===== src/rtl/counter_pkg.sv =====
// Shared definitions for the mod-N up/down counter family.
package counter_pkg;

    typedef enum logic [1:0] {
        MODE_HOLD   = 2'b00,
        MODE_UP     = 2'b01,
        MODE_DOWN   = 2'b10,
        MODE_BOUNCE = 2'b11
    } mode_t;

endpackage


===== src/rtl/mod_n_step.sv =====
// Combinational next-count / terminal-count / direction logic for one enabled step.
module mod_n_step
    import counter_pkg::*;
#(
    parameter int unsigned WIDTH = 4
) (
    input  logic [WIDTH-1:0] Cout,
    input  logic [WIDTH-1:0] N,
    input  logic             dir,
    input  mode_t            mode,
    output logic [WIDTH-1:0] next,
    output logic             tc_next,
    output logic             dir_next
);

    logic             degenerate;
    logic [WIDTH-1:0] last;
    logic             up_eff;
    logic [WIDTH-1:0] stepped;

    always_comb begin
        degenerate = (N <= WIDTH'(1));
        last       = degenerate ? '0 : N - WIDTH'(1);
        next       = Cout;
        tc_next    = 1'b0;
        dir_next   = dir;
        up_eff     = dir;
        stepped    = Cout;

        if (mode != MODE_HOLD) begin
            if (degenerate) begin
                next    = '0;
                tc_next = 1'b1;
            end else begin
                case (mode)
                    MODE_UP: begin
                        dir_next = 1'b1;
                        if (Cout >= last) begin
                            next    = '0;
                            tc_next = 1'b1;
                        end else begin
                            next = Cout + WIDTH'(1);
                        end
                    end
                    MODE_DOWN: begin
                        dir_next = 1'b0;
                        if ((Cout == '0) || (Cout >= N)) begin
                            next    = last;
                            tc_next = 1'b1;
                        end else begin
                            next = Cout - WIDTH'(1);
                        end
                    end
                    MODE_BOUNCE: begin
                        if (Cout >= N) begin
                            next    = dir ? '0 : last;
                            tc_next = 1'b1;
                        end else begin
                            // Sitting on an endpoint while pointing outward: turn before
                            // stepping so the endpoint is not shown twice.
                            if (dir && (Cout == last)) begin
                                up_eff = 1'b0;
                            end else if (!dir && (Cout == '0)) begin
                                up_eff = 1'b1;
                            end
                            stepped = up_eff ? Cout + WIDTH'(1) : Cout - WIDTH'(1);
                            next    = stepped;
                            if (stepped == last) begin
                                tc_next  = 1'b1;
                                dir_next = 1'b0;
                            end else if (stepped == '0) begin
                                tc_next  = 1'b1;
                                dir_next = 1'b1;
                            end else begin
                                dir_next = up_eff;
                            end
                        end
                    end
                    default: begin
                        next = Cout;
                    end
                endcase
            end
        end
    end

endmodule


===== src/rtl/mod_n_updown_counter.sv =====
// Runtime-modulus up/down/bounce counter with terminal-count pulse and wrap counter.
module mod_n_updown_counter
    import counter_pkg::*;
#(
    parameter int unsigned WIDTH  = 4,
    parameter int unsigned WRAP_W = 8
) (
    input  logic              clk,
    input  logic              clear,
    input  logic              en,
    input  logic [1:0]        mode,
    input  logic [WIDTH-1:0]  mod_val,
    input  logic              load,
    input  logic [WIDTH-1:0]  load_val,
    output logic [WIDTH-1:0]  Cout,
    output logic              tc,
    output logic              dir,
    output logic [WRAP_W-1:0] wrap_cnt
);

    mode_t            mode_sel;
    logic [WIDTH-1:0] step_next;
    logic             step_tc;
    logic             step_dir;
    logic [WIDTH-1:0] load_clamped;

    assign mode_sel = mode_t'(mode);

    mod_n_step #(
        .WIDTH(WIDTH)
    ) u_step (
        .Cout    (Cout),
        .N       (mod_val),
        .dir     (dir),
        .mode    (mode_sel),
        .next    (step_next),
        .tc_next (step_tc),
        .dir_next(step_dir)
    );

    // N of 0 has no valid range, so an out-of-range load falls back to 0 there.
    always_comb begin
        if (load_val < mod_val) begin
            load_clamped = load_val;
        end else if (mod_val == '0) begin
            load_clamped = '0;
        end else begin
            load_clamped = mod_val - WIDTH'(1);
        end
    end

    always_ff @(posedge clk) begin
        if (!clear) begin
            Cout     <= '0;
            tc       <= 1'b0;
            dir      <= 1'b1;
            wrap_cnt <= '0;
        end else if (load) begin
            Cout <= load_clamped;
            tc   <= 1'b0;
            if (mode_sel == MODE_BOUNCE) begin
                dir <= 1'b1;
            end
        end else if (en) begin
            Cout <= step_next;
            tc   <= step_tc;
            dir  <= step_dir;
            if (step_tc) begin
                wrap_cnt <= wrap_cnt + WRAP_W'(1);
            end
        end else begin
            tc <= 1'b0;
        end
    end

endmodule


===== config.mk =====
export PLATFORM = asap7
export DESIGN_NAME = mod_n_updown_counter
export DESIGN_NICKNAME = d
export VERILOG_FILES = /design/src/rtl/counter_pkg.sv /design/src/rtl/mod_n_step.sv /design/src/rtl/mod_n_updown_counter.sv
export SDC_FILE = /design/constraint.sdc
export NUM_CORES = 1
export LEC_CHECK = 0
export BUFFER_PORTS_ARGS = -buffer_cell BUFx2_ASAP7_75t_R
export CORE_UTILIZATION = 59
export CORNER = TC
export CTS_CLUSTER_DIAMETER = 5
export DETAILED_ROUTE_END_ITERATION = 7
export GPL_ROUTABILITY_DRIVEN = 0
export PLACE_DENSITY = 0.84
export SYNTH_ARGS = -nofsm -noshare
export SYNTH_HDL_FRONTEND = slang
export SYNTH_HIERARCHICAL = 1
export SYNTH_MINIMUM_KEEP_SIZE = 0
export SYNTH_SLANG_ARGS = --single-unit

===== constraint.sdc =====
# times in ps, capacitances in fF
create_clock -name clk -period 570 [get_ports clk]
set_input_delay 85.5 -clock clk [delete_from_list [all_inputs] [get_ports clk]]
set_output_delay 85.5 -clock clk [all_outputs]
set_load 1 [all_outputs]

==> reports/qor.csv, run 1 <==
stage;metric;value;unit
outcome;outcome;finished, final reports clean;
clocking;post_cts_resized;0;
cells_and_area;instances_no_fill;317;
yosys;ys_seq_area_share;15.3;%
cells_and_area;antennaDiodeCount;0;
critical_path;endpoint_kind;flip-flop;
yosys;yosysTopAreaCell;DFFHQNx1;
clocking;clock_latency;42;ps
placed_design;dpl_cell_area;30.1;um^2
yosys;yosys.cell_count.top_type;INVx1;
detailed_routing;viasPerCell;7.20;
yosys;yosysUniqueCellTypes;41;
yosys;synth_nets;253;
placed_design;portBuffers;27;
cells_and_area;final_area;30.3;um^2
yosys;ys_seq_elements;14;
critical_path;crit_slowest_cell;OR5x1;
yosys;ys_warn_count;33;
detailed_routing;first_pass_iters;2;
critical_path;critPathArrivalTime;560;ps
critical_path;start_kind;flip-flop;
critical_path;crit_family;simple AND/OR/NAND/NOR gates;
yosys;synth_comb_area_leader;simple AND/OR/NAND/NOR gates;
sta;maxSlewHeadroom;74.2;%
detailed_routing;wl_m4;58;um
detailed_routing;drc;0;
detailed_routing;routedWlPerCell;1.66;um
global_routing;grt.overflow.total;0;
sta;period_minus_slack;522;ps
placed_design;dp_hpwl;431;um
floorplanning;die_area;76.2;um^2
power_and_ir_drop;peakVddDrop;0.000860;V
global_routing;grt_pass1_vias;1966;
global_routing;grt_use_total;8.51;%
run;cap_viol_max_count;0;
sta;setup_viol;0;
floorplanning;num_rows;24;
sta;slew_violations;0;
critical_path;worst-path-buf-inv;3;
critical_path;cp_max_fo;5;
detailed_routing;wl_m2;205;um
cells_and_area;syn_to_final_growth;13.4;%
global_routing;grt_pass1_wl;862;um
critical_path;rrSetupSlack;48;ps
placed_design;placedCellCount;314;
sta;tightest_slew;82.5;ps
yosys;synth-compound-area-share;33.6;%
critical_path;path_class;flip-flop to flip-flop;
sta;hold_viol_final;0;
critical_path;worst_path_largest_cell_delay;53;ps
clocking;cts_setup_buffers;0;
yosys;synth_xor_area_share;6.11;%
floorplanning;io_pins;28;
floorplanning;die_w;8.73;um
yosys;netlist_top_cells_count;INVx1, AND2x2, AO21x1;
floorplanning;initial_core_util;61.6;%
clocking;root_buffer;BUFx2;
detailed_routing;route.antenna.remaining_nets;0;
min_path;hp-class;flip-flop to flip-flop;
yosys;synth_fa_ha_area_share;0.982;%
clocking;cts_buffers;3;
power_and_ir_drop;p_total;0.105;mW
yosys;syn-cell-area;26.7;um^2
yosys;ys_async_sr_fraction;0;%
yosys;synth.area.top_cells;DFFHQNx1, AND2x2, AO21x1, INVx1, OR3x1;
clocking;cts_buffer_depth;2;
sta;fin_crit_sh;91.6;%
clocking;cts_tree;done;
yosys;avgSynthCellArea;0.112;um^2
sta;setup-tns-final;0;ps
cells_and_area;utilization;69.9;%
yosys;synth_top_area_share;15.3;%
sta;finalClockSkew;3.00;ps
yosys;yosys.area_share.simple;34.4;%
cells_and_area;nets;285;
cells_and_area;multi_input_area;20.1;um^2
clocking;cts.clk_slew.worst_paths;24;ps
power_and_ir_drop;power_density;3460;mW/mm^2
sta;max_freq;1920;MHz
critical_path;path_common_cell;INVx1;
cells_and_area;ff_latch_area;4.08;um^2
detailed_routing;routed_wl;527;um
detailed_routing;route.vias.total;2281;
detailed_routing;dr_wl_m3;256;um
power_and_ir_drop;leakagePower;25.4;nW
cells_and_area;fillers;255;
clocking;ctsHoldBuffers;0;
critical_path;path_cells;INVx1, INVx1, OR5x1, OA211x2, AO211x2, OA211x2, OR3x2, XNOR2x1, OR4x1, AOI21x1, INVx1, OR4x1, OR5x1, AO21x2;
cells_and_area;layout-drive-gt1-share;42.8;%
floorplanning;fp.dieH;8.73;um
detailed_routing;top_layer;M5;
clocking;clock_sinks;14;
global_routing;grt_max_degree;18;
yosys;synthCells;239;
yosys;ys_dominant_reg_cell;DFFHQNx1;
detailed_routing;drt_iter0_markers;68;
clocking;htree_levels;1;
critical_path;required;608;ps
sta;rsz0062_at_grt;no;
floorplanning;core;43.4;um^2
flip-flops by register name, indices dropped and copies added (netlist names):
| name | cells |
|---|---|
| Cout | 4 |
| wrap_cnt | 8 |
| dir | 1 |
| tc | 1 |
layout by cell type, fill, tap and decap left out, types with 4 or more instances in the layout:
cell	synthesis	layout
OA211x2	7	7
BUFx2	8	30
NOR3x1	5	5
NAND2x1	11	11
DFFHQNx1	14	14
OA21x2	8	8
OR2x2	12	12
XNOR2x2	5	5
AO32x1	7	7
AO221x1	7	7
AND3x1	10	10
AND2x2	22	22
NOR2x1	9	9
AO21x1	16	16
AOI211x1	4	4
BUFx3	3	13
OR3x1	13	13
INVx1	30	30
cells by family (layout without fill, tap and decap cells):
family	Yosys count	in the layout
buffers and inverters	45	75
adder cells (fa/ha/maj)	2	2
AO/OA/AOI/OAI	71	71
flip-flops	14	14
AND/OR/NAND/NOR	97	97
XOR/XNOR	10	10
final cells by class:
| cell class | count | share of cell area [%] |
|---|---|---|
| flip-flops and latches | 14 | 13.5 |
| clock buffers | 3 | 0.722 |
| well taps | 48 | 4.62 |
| multi-input cells | 180 | 66.2 |
| inverters | 32 | 4.76 |
| repair buffers | 40 | 10.2 |
worst register-to-register path, stage by stage (launching register included):
cell and delay, ps:
DFFHQNx1 51, INVx1 21, INVx1 23, OR5x1 46, OA211x2 41, AO211x2 31
OA211x2 37, OR3x2 40, XNOR2x1 23, OR4x1 43, AOI21x1 21, INVx1 14
OR4x1 48, OR5x1 53, AO21x2 27
worst paths after layout:
path / endpoint / startpoint / cells after the start
setup / recovery: wrap_cnt[7] / Cout[3] / 14
hold reg to reg: dir / dir / 2
hold / removal: dir / dir / 2
setup reg to reg: wrap_cnt[7] / Cout[3] / 14
routing by layer:
metal  global-route usage [%]  vias to the layer above
M1                          -                      920
M2                       19.8                     1200
M3                       17.2                      147
M4                       2.73                       14
M5                       1.23                        0
M6                          0                        0
M7                          0                        -
per-stage QoR:
step / worst slack [ps] / hold slack (ps)
3_3_place_gp: 11.9 / 67.6
3_5_place_dp: 7.11 / 68.3
6_report: 48.1 / 67.7
4_1_cts: 50.9 / 67.9
2_1_floorplan: 19.7 / 66.4
5_1_grt: 36.9 / 68.6
where the power goes:
part	total, mW	internal [mW]	switching (mW)
Sequential	0.0310	0.0305	0.000537
Combinational	0.0598	0.0291	0.0307
Clock	0.0139	0.00545	0.00846
Total	0.105	0.0651	0.0396
(Power assumes the default switching activity.)
==> run 2, diff against run 1 <==
--- a/config.mk
+++ b/config.mk
@@ -6,14 +6,12 @@
 export NUM_CORES = 1
 export LEC_CHECK = 0
 export BUFFER_PORTS_ARGS = -buffer_cell BUFx2_ASAP7_75t_R
-export CORE_UTILIZATION = 59
+export CORE_UTILIZATION = 58
 export CORNER = TC
 export CTS_CLUSTER_DIAMETER = 5
 export DETAILED_ROUTE_END_ITERATION = 7
 export GPL_ROUTABILITY_DRIVEN = 0
-export PLACE_DENSITY = 0.84
+export PLACE_DENSITY = 0.83
 export SYNTH_ARGS = -nofsm -noshare
 export SYNTH_HDL_FRONTEND = slang
-export SYNTH_HIERARCHICAL = 1
-export SYNTH_MINIMUM_KEEP_SIZE = 0
 export SYNTH_SLANG_ARGS = --single-unit
==> reports/qor.csv, run 2 <==
stage;metric;value;unit;change
outcome;outcome;finished, final reports clean;;
power_and_ir_drop;power_density;3570;mW/mm^2;+3.1%
sta;tightest_slew;87.6;ps;+5.08 ps
global_routing;grt.overflow.total;0;;unchanged
critical_path;required;600;ps;-8 ps
clocking;post_cts_resized;0;;unchanged
placed_design;dp_slack;61.5;ps;+54.4 ps
clocking;cts_buffers;3;;unchanged
global_routing;grt_pass1_wl;847;um;-1.7%
detailed_routing;dr_wl_m3;267;um;+4.3%
placed_design;placedCellCount;296;;-5.7%
floorplanning;fp.dieH;8.64;um;-1.1%
yosys;synthCells;232;;-2.9%
clocking;clock_sinks;14;;unchanged
yosys;ys_dominant_reg_cell;DFFHQNx1;;
placed_design;portBuffers;27;;unchanged
critical_path;worst-path-buf-inv;2;;-1
cells_and_area;final_area;28.0;um^2;-7.5%
cells_and_area;top_register;wrap_cnt;;
detailed_routing;route.antenna.remaining_nets;0;;unchanged
detailed_routing;wl_m4;52;um;-10%
cells_and_area;reg.largest.list;wrap_cnt x8, Cout x4;;
sta;setup-tns-final;0;ps;unchanged
placed_design;dpl_cell_area;27.8;um^2;-7.6%
sta;max_freq;2150;MHz;+12%
yosys;ys_seq_area_share;16.0;%;+0.71 points
yosys;yosysTopAreaCell;DFFHQNx1;;
cells_and_area;final_cell_mix;BUFx2, INVx1, AO21x1, AND2x2;;
critical_path;crit_family;simple AND/OR/NAND/NOR gates;;
detailed_routing;routedWlPerCell;1.74;um;+4.6%
detailed_routing;route.vias.total;2119;;-7.1%
global_routing;grt_use_total;8.47;%;-0.038 points
detailed_routing;routed_wl;520;um;-1.3%
cells_and_area;largest_reg_flops;8;;unchanged
critical_path;crit_slowest_cell;AO32x1;;
yosys;avgSynthCellArea;0.110;um^2;-1.5%
yosys;syn-cell-area;25.5;um^2;-4.4%
floorplanning;core;42.7;um^2;-1.6%
yosys;ys_async_sr_fraction;0;%;unchanged
critical_path;start_kind;primary input;;
cells_and_area;instances_no_fill;299;;-5.7%
global_routing;grt_max_degree;18;;unchanged
detailed_routing;viasPerCell;7.09;;-1.5%
detailed_routing;drc;0;;unchanged
yosys;yosysUniqueCellTypes;38;;-7.3%
sta;period_minus_slack;465;ps;-57.0 ps
clocking;root_buffer;BUFx2;;
yosys;synth.area.top_cells;DFFHQNx1, AO21x1, AND2x2, XNOR2x2, AND3x1;;
yosys;synth_nets;246;;-2.8%
critical_path;path_cells;BUFx2, INVx1, AND4x1, OR5x1, AO32x1, OR4x1, AND5x1, AOI211x1, OA211x2, AND5x2, AO21x2;;
cells_and_area;layout-drive-gt1-share;38.2;%;-4.5 points
power_and_ir_drop;leakagePower;24.0;nW;-5.5%
global_routing;grt_pass1_vias;1905;;-3.1%
detailed_routing;drt_iter0_markers;40;;-41%
sta;fin_crit_sh;81.6;%;-10 points
min_path;hp-class;primary input to flip-flop;;
floorplanning;num_rows;24;;unchanged
cells_and_area;nets;267;;-6.3%
clocking;cts_tree;done;;
critical_path;worst_path_largest_cell_delay;54;ps;about the same
yosys;ys_seq_elements;14;;unchanged
detailed_routing;wl_m2;194;um;-5.4%
critical_path;path_class;primary input to flip-flop;;
clocking;clock_latency;42;ps;about the same
yosys;synth_top_area_share;16.0;%;+0.71 points
sta;setup_slack;105;ps;+57.0 ps
sta;maxSlewHeadroom;72.6;%;-1.6 points
clocking;cts_setup_buffers;0;;unchanged
sta;hold_viol_final;0;;unchanged
floorplanning;initial_core_util;59.8;%;-1.8 points
sta;finalClockSkew;2.83;ps;-0.173 ps
critical_path;endpoint_kind;flip-flop;;
clocking;cts.clk_slew.worst_paths;24;ps;about the same
sta;setup_viol;0;;unchanged
critical_path;critPathArrivalTime;495;ps;-65 ps
placed_design;dp_hpwl;416;um;-3.3%
detailed_routing;first_pass_iters;4;;+2
cells_and_area;syn_to_final_growth;9.76;%;
sta;slew_violations;0;;unchanged
clocking;ctsHoldBuffers;0;;unchanged
cells_and_area;antennaDiodeCount;0;;unchanged
yosys;yosys.cell_count.top_type;INVx1;;
critical_path;cp_max_fo;14;;+9
yosys;ys_warn_count;1;;-97%
floorplanning;io_pins;28;;unchanged
yosys;netlist_top_cells_count;INVx1, AO21x1, AND2x2;;
power_and_ir_drop;peakVddDrop;0.000729;V;-15%
clocking;cts_buffer_depth;2;;unchanged
cells_and_area;utilization;65.7;%;-4.2 points
floorplanning;die_w;8.64;um;-1.1%
sta;rsz0062_at_grt;no;;
cells_and_area;mostFrequentLayoutCell;BUFx2;;
floorplanning;die_area;74.6;um^2;-2.1%
run;cap_viol_max_count;0;;unchanged
clocking;htree_levels;1;;unchanged
## run 2: cell count changes after synthesis, sizes merged, moves of 4 or more
cell   delta
AO21      +7
AO32      -5
INV       -5
MAJ       +4
NOR2      -4
OAI21     +7
OR2       -8
OR4       +5
## run 2: path summary, 6_finish.rpt
kind | from | endpoint | slack [ps] | cells past startpoint
max | mod_val[3] | wrap_cnt[7] | 105 | 11
min | clear | dir | 72 | 2
max reg2reg | Cout[0] | wrap_cnt[0] | 112 | 10
min reg2reg | wrap_cnt[7] | wrap_cnt[7] | 83 | 2
## run 2: logic make-up (layout without fill, tap and decap cells)
logic type                 after synthesis  after routing  synth area share [%]
adders and majority gates                6              6                  3.08
xor gates and xnor gates                 9              9                  5.65
buffers and inverters                   41             60                  9.99
and+or+nand+nor                         93             93                  34.9
AOI/OAI and AO/OA                       69             69                  30.4
DFF                                     14             14                  16.0
## run 2: layer usage
metal	vias to the layer above	share of wire, %	track usage, %
M1	879	-	-
M6	0	0	0
M2	1115	37	18.5
M3	112	51	18.4
M5	0	1.2	0.969
M4	13	10	2.61
M7	-	0	0
## run 2: area by class of cell
type                       instances  area, um^2
clock buffer                       3       0.219
fill                             245        14.7
timing repair buffer              30        2.23
sequential                        14        4.08
tap                               48        1.40
inverter                          27        1.20
multi-input combinational        177        18.9
## run 2: where the power goes
part           leakage (nW)  internal [mW]  switching (mW)  total, mW
combinational          20.7         0.0258          0.0282     0.0541
clock                 0.205        0.00546         0.00877     0.0142
sequential             3.08         0.0304         0.00132     0.0317
## run 2: per-stage QoR
step | power (mW) | hold WS, ps
2_1_floorplan | 0.0806 | 78.2
3_3_place_gp | 0.0863 | 82.7
3_5_place_dp | 0.0866 | 84.3
4_1_cts | 0.0997 | 70.7
5_1_grt | 0.103 | 72.4
6_report | 0.100 | 72.0
==> run 3, diff against run 2 <==
==> constraint.sdc (replaced) <==
# times in ps, capacitances in fF
create_clock -name clk -period 470 [get_ports clk]
set_input_delay 70.5 -clock clk [delete_from_list [all_inputs] [get_ports clk]]
set_output_delay 70.5 -clock clk [all_outputs]
set_load 1 [all_outputs]
==> reports/qor.csv, run 3 (same netlist as run 2, synthesis figures left out) <==
stage;metric;value;unit;change
detailed_routing;drt_iter0_markers;51;;+28%
critical_path;startpoint;Cout[0];;
floorplanning;die_w;8.64;um;unchanged
sta;hold_ws;56.4;ps;-15.6 ps
cells_and_area;final_cell_mix;BUFx2, INVx1, AO21x1, AND2x2;;
sta;setup-tns-final;0;ps;unchanged
global_routing;grt.overflow.total;0;;unchanged
detailed_routing;wl_m4;66;um;+27%
floorplanning;fp.dieH;8.64;um;unchanged
sta;max_freq;2290;MHz;
min_path;hp-class;primary input to flip-flop;;
critical_path;path_cells;AND3x1, NAND2x1, AO32x1, OR4x1, AND5x1, AOI211x1, OA211x2, AND5x2, AO21x2;;
detailed_routing;first_pass_iters;4;;unchanged
detailed_routing;top_layer;M5;;
power_and_ir_drop;power_density;4290;mW/mm^2;+20%
cells_and_area;mostFrequentLayoutCell;BUFx2;;
critical_path;r2r-start;Cout[0];;
detailed_routing;routed_wl;534;um;+2.7%
floorplanning;num_rows;24;;unchanged
cells_and_area;largest_reg_flops;8;;unchanged
cells_and_area;top_register;wrap_cnt;;
sta;rsz0062_at_grt;no;;
run;cap_viol_max_count;0;;unchanged
clocking;cts_setup_buffers;0;;unchanged
outcome;outcome;finished, final reports clean;;
min_path;hold_start;clear;;
clocking;cts.clk_slew.worst_paths;23;ps;about the same
sta;maxSlewHeadroom;72.9;%;+0.30 points
sta;tightest_slew;86.7;ps;-0.970 ps
clocking;ctsHoldBuffers;0;;unchanged
critical_path;crit_slowest_cell;DFFHQNx1;;
floorplanning;core;42.7;um^2;unchanged
sta;fin_crit_sh;92.8;%;
detailed_routing;routedWlPerCell;1.74;um;about the same
floorplanning;initial_core_util;59.8;%;unchanged
detailed_routing;viasPerCell;7.30;;+3.0%
critical_path;cp_max_fo;11;;-3
cells_and_area;syn_to_final_growth;12.5;%;
floorplanning;die_area;74.6;um^2;unchanged
critical_path;endpoint_kind;flip-flop;;
critical_path;critPathArrivalTime;467;ps;-28 ps
sta;period_minus_slack;436;ps;
cells_and_area;layout-drive-gt1-share;40.2;%;+1.9 points
detailed_routing;route.antenna.remaining_nets;0;;unchanged
cells_and_area;fillers;233;;-4.9%
detailed_routing;route.vias.total;2242;;+5.8%
clocking;htree_levels;1;;unchanged
sta;slew_violations;0;;unchanged
global_routing;grt_max_degree;18;;unchanged
sta;finalClockSkew;2.53;ps;-0.299 ps
critical_path;required;501;ps;-99 ps
global_routing;grt_pass1_wl;881;um;+4.0%
power_and_ir_drop;leakagePower;25.1;nW;+4.6%
critical_path;worst-path-buf-inv;0;;-2
cells_and_area;nets;275;;+3.0%
floorplanning;io_pins;28;;unchanged
clocking;clock_sinks;14;;unchanged
critical_path;rrSetupSlack;34;ps;-78 ps
clocking;cts_buffer_depth;2;;unchanged
clocking;root_buffer;BUFx2;;
cells_and_area;antennaDiodeCount;0;;unchanged
power_and_ir_drop;p_total;0.123;mW;+23%
sta;setup_viol;0;;unchanged
critical_path;path_class;flip-flop to flip-flop;;
critical_path;crit_family;simple AND/OR/NAND/NOR gates;;
power_and_ir_drop;peakVddDrop;0.000836;V;+15%
clocking;cts_tree;done;;
cells_and_area;reg.largest.list;wrap_cnt x8, Cout x4;;
placed_design;portBuffers;27;;unchanged
clocking;cts_buffers;3;;unchanged
critical_path;start_kind;flip-flop;;
detailed_routing;dr_wl_m3;262;um;-1.9%
critical_path;worst_path_largest_cell_delay;89;ps;+35 ps
placed_design;dp_hpwl;425;um;+2.0%
detailed_routing;drc;0;;unchanged
global_routing;grt_pass1_vias;2004;;+5.2%
global_routing;grt_use_total;8.90;%;+0.43 points
clocking;post_cts_resized;0;;unchanged
sta;hold_viol_final;0;;unchanged
clocking;clock_latency;42;ps;about the same
detailed_routing;wl_m2;192;um;-1.0%
run 3: cell count changes in the layout (fill, tap and decap cells not counted):
cell   previous run  this run
BUFx3             3        11
run 3: layout make-up:
type | instances | area [um^2] | share of cell area (%)
multi-input cells | 177 | 18.9 | 65.8
flip-flops and latches | 14 | 4.08 | 14.2
repair buffers | 38 | 2.93 | 10.2
well taps | 48 | 1.40 | 4.87
inverters | 27 | 1.20 | 4.16
clock buffers | 3 | 0.219 | 0.761
run 3: path summary, 6_finish.rpt:
kind,to,cells past startpoint
hold reg to reg,wrap_cnt[7],2
setup reg to reg,wrap_cnt[7],9
hold / removal,dir,2
setup / recovery,wrap_cnt[7],9
run 3: where the power goes:
group	internal [mW]	switching, mW
clock	0.00661	0.0103
combinational	0.0330	0.0350
sequential	0.0368	0.00156
total	0.0764	0.0469
run 3: routing by layer:
layer	up-vias	track usage, %
M3	150	17.8
M2	1181	20.2
M5	0	2.00
M6	0	0
M4	16	2.83
M7	-	0
M1	895	-
run 3: stage by stage:
step	instance area, um^2	utilization [%]	setup WS, ps	instances
after floorplan	25.5	-	22.2	232
final	28.7	67.3	33.9	307
after global placement	28.5	66.8	6.40	304
after detailed placement	28.5	66.8	2.25	304
after CTS	28.7	67.3	40.6	307
after global routing	28.7	67.3	27.9	307
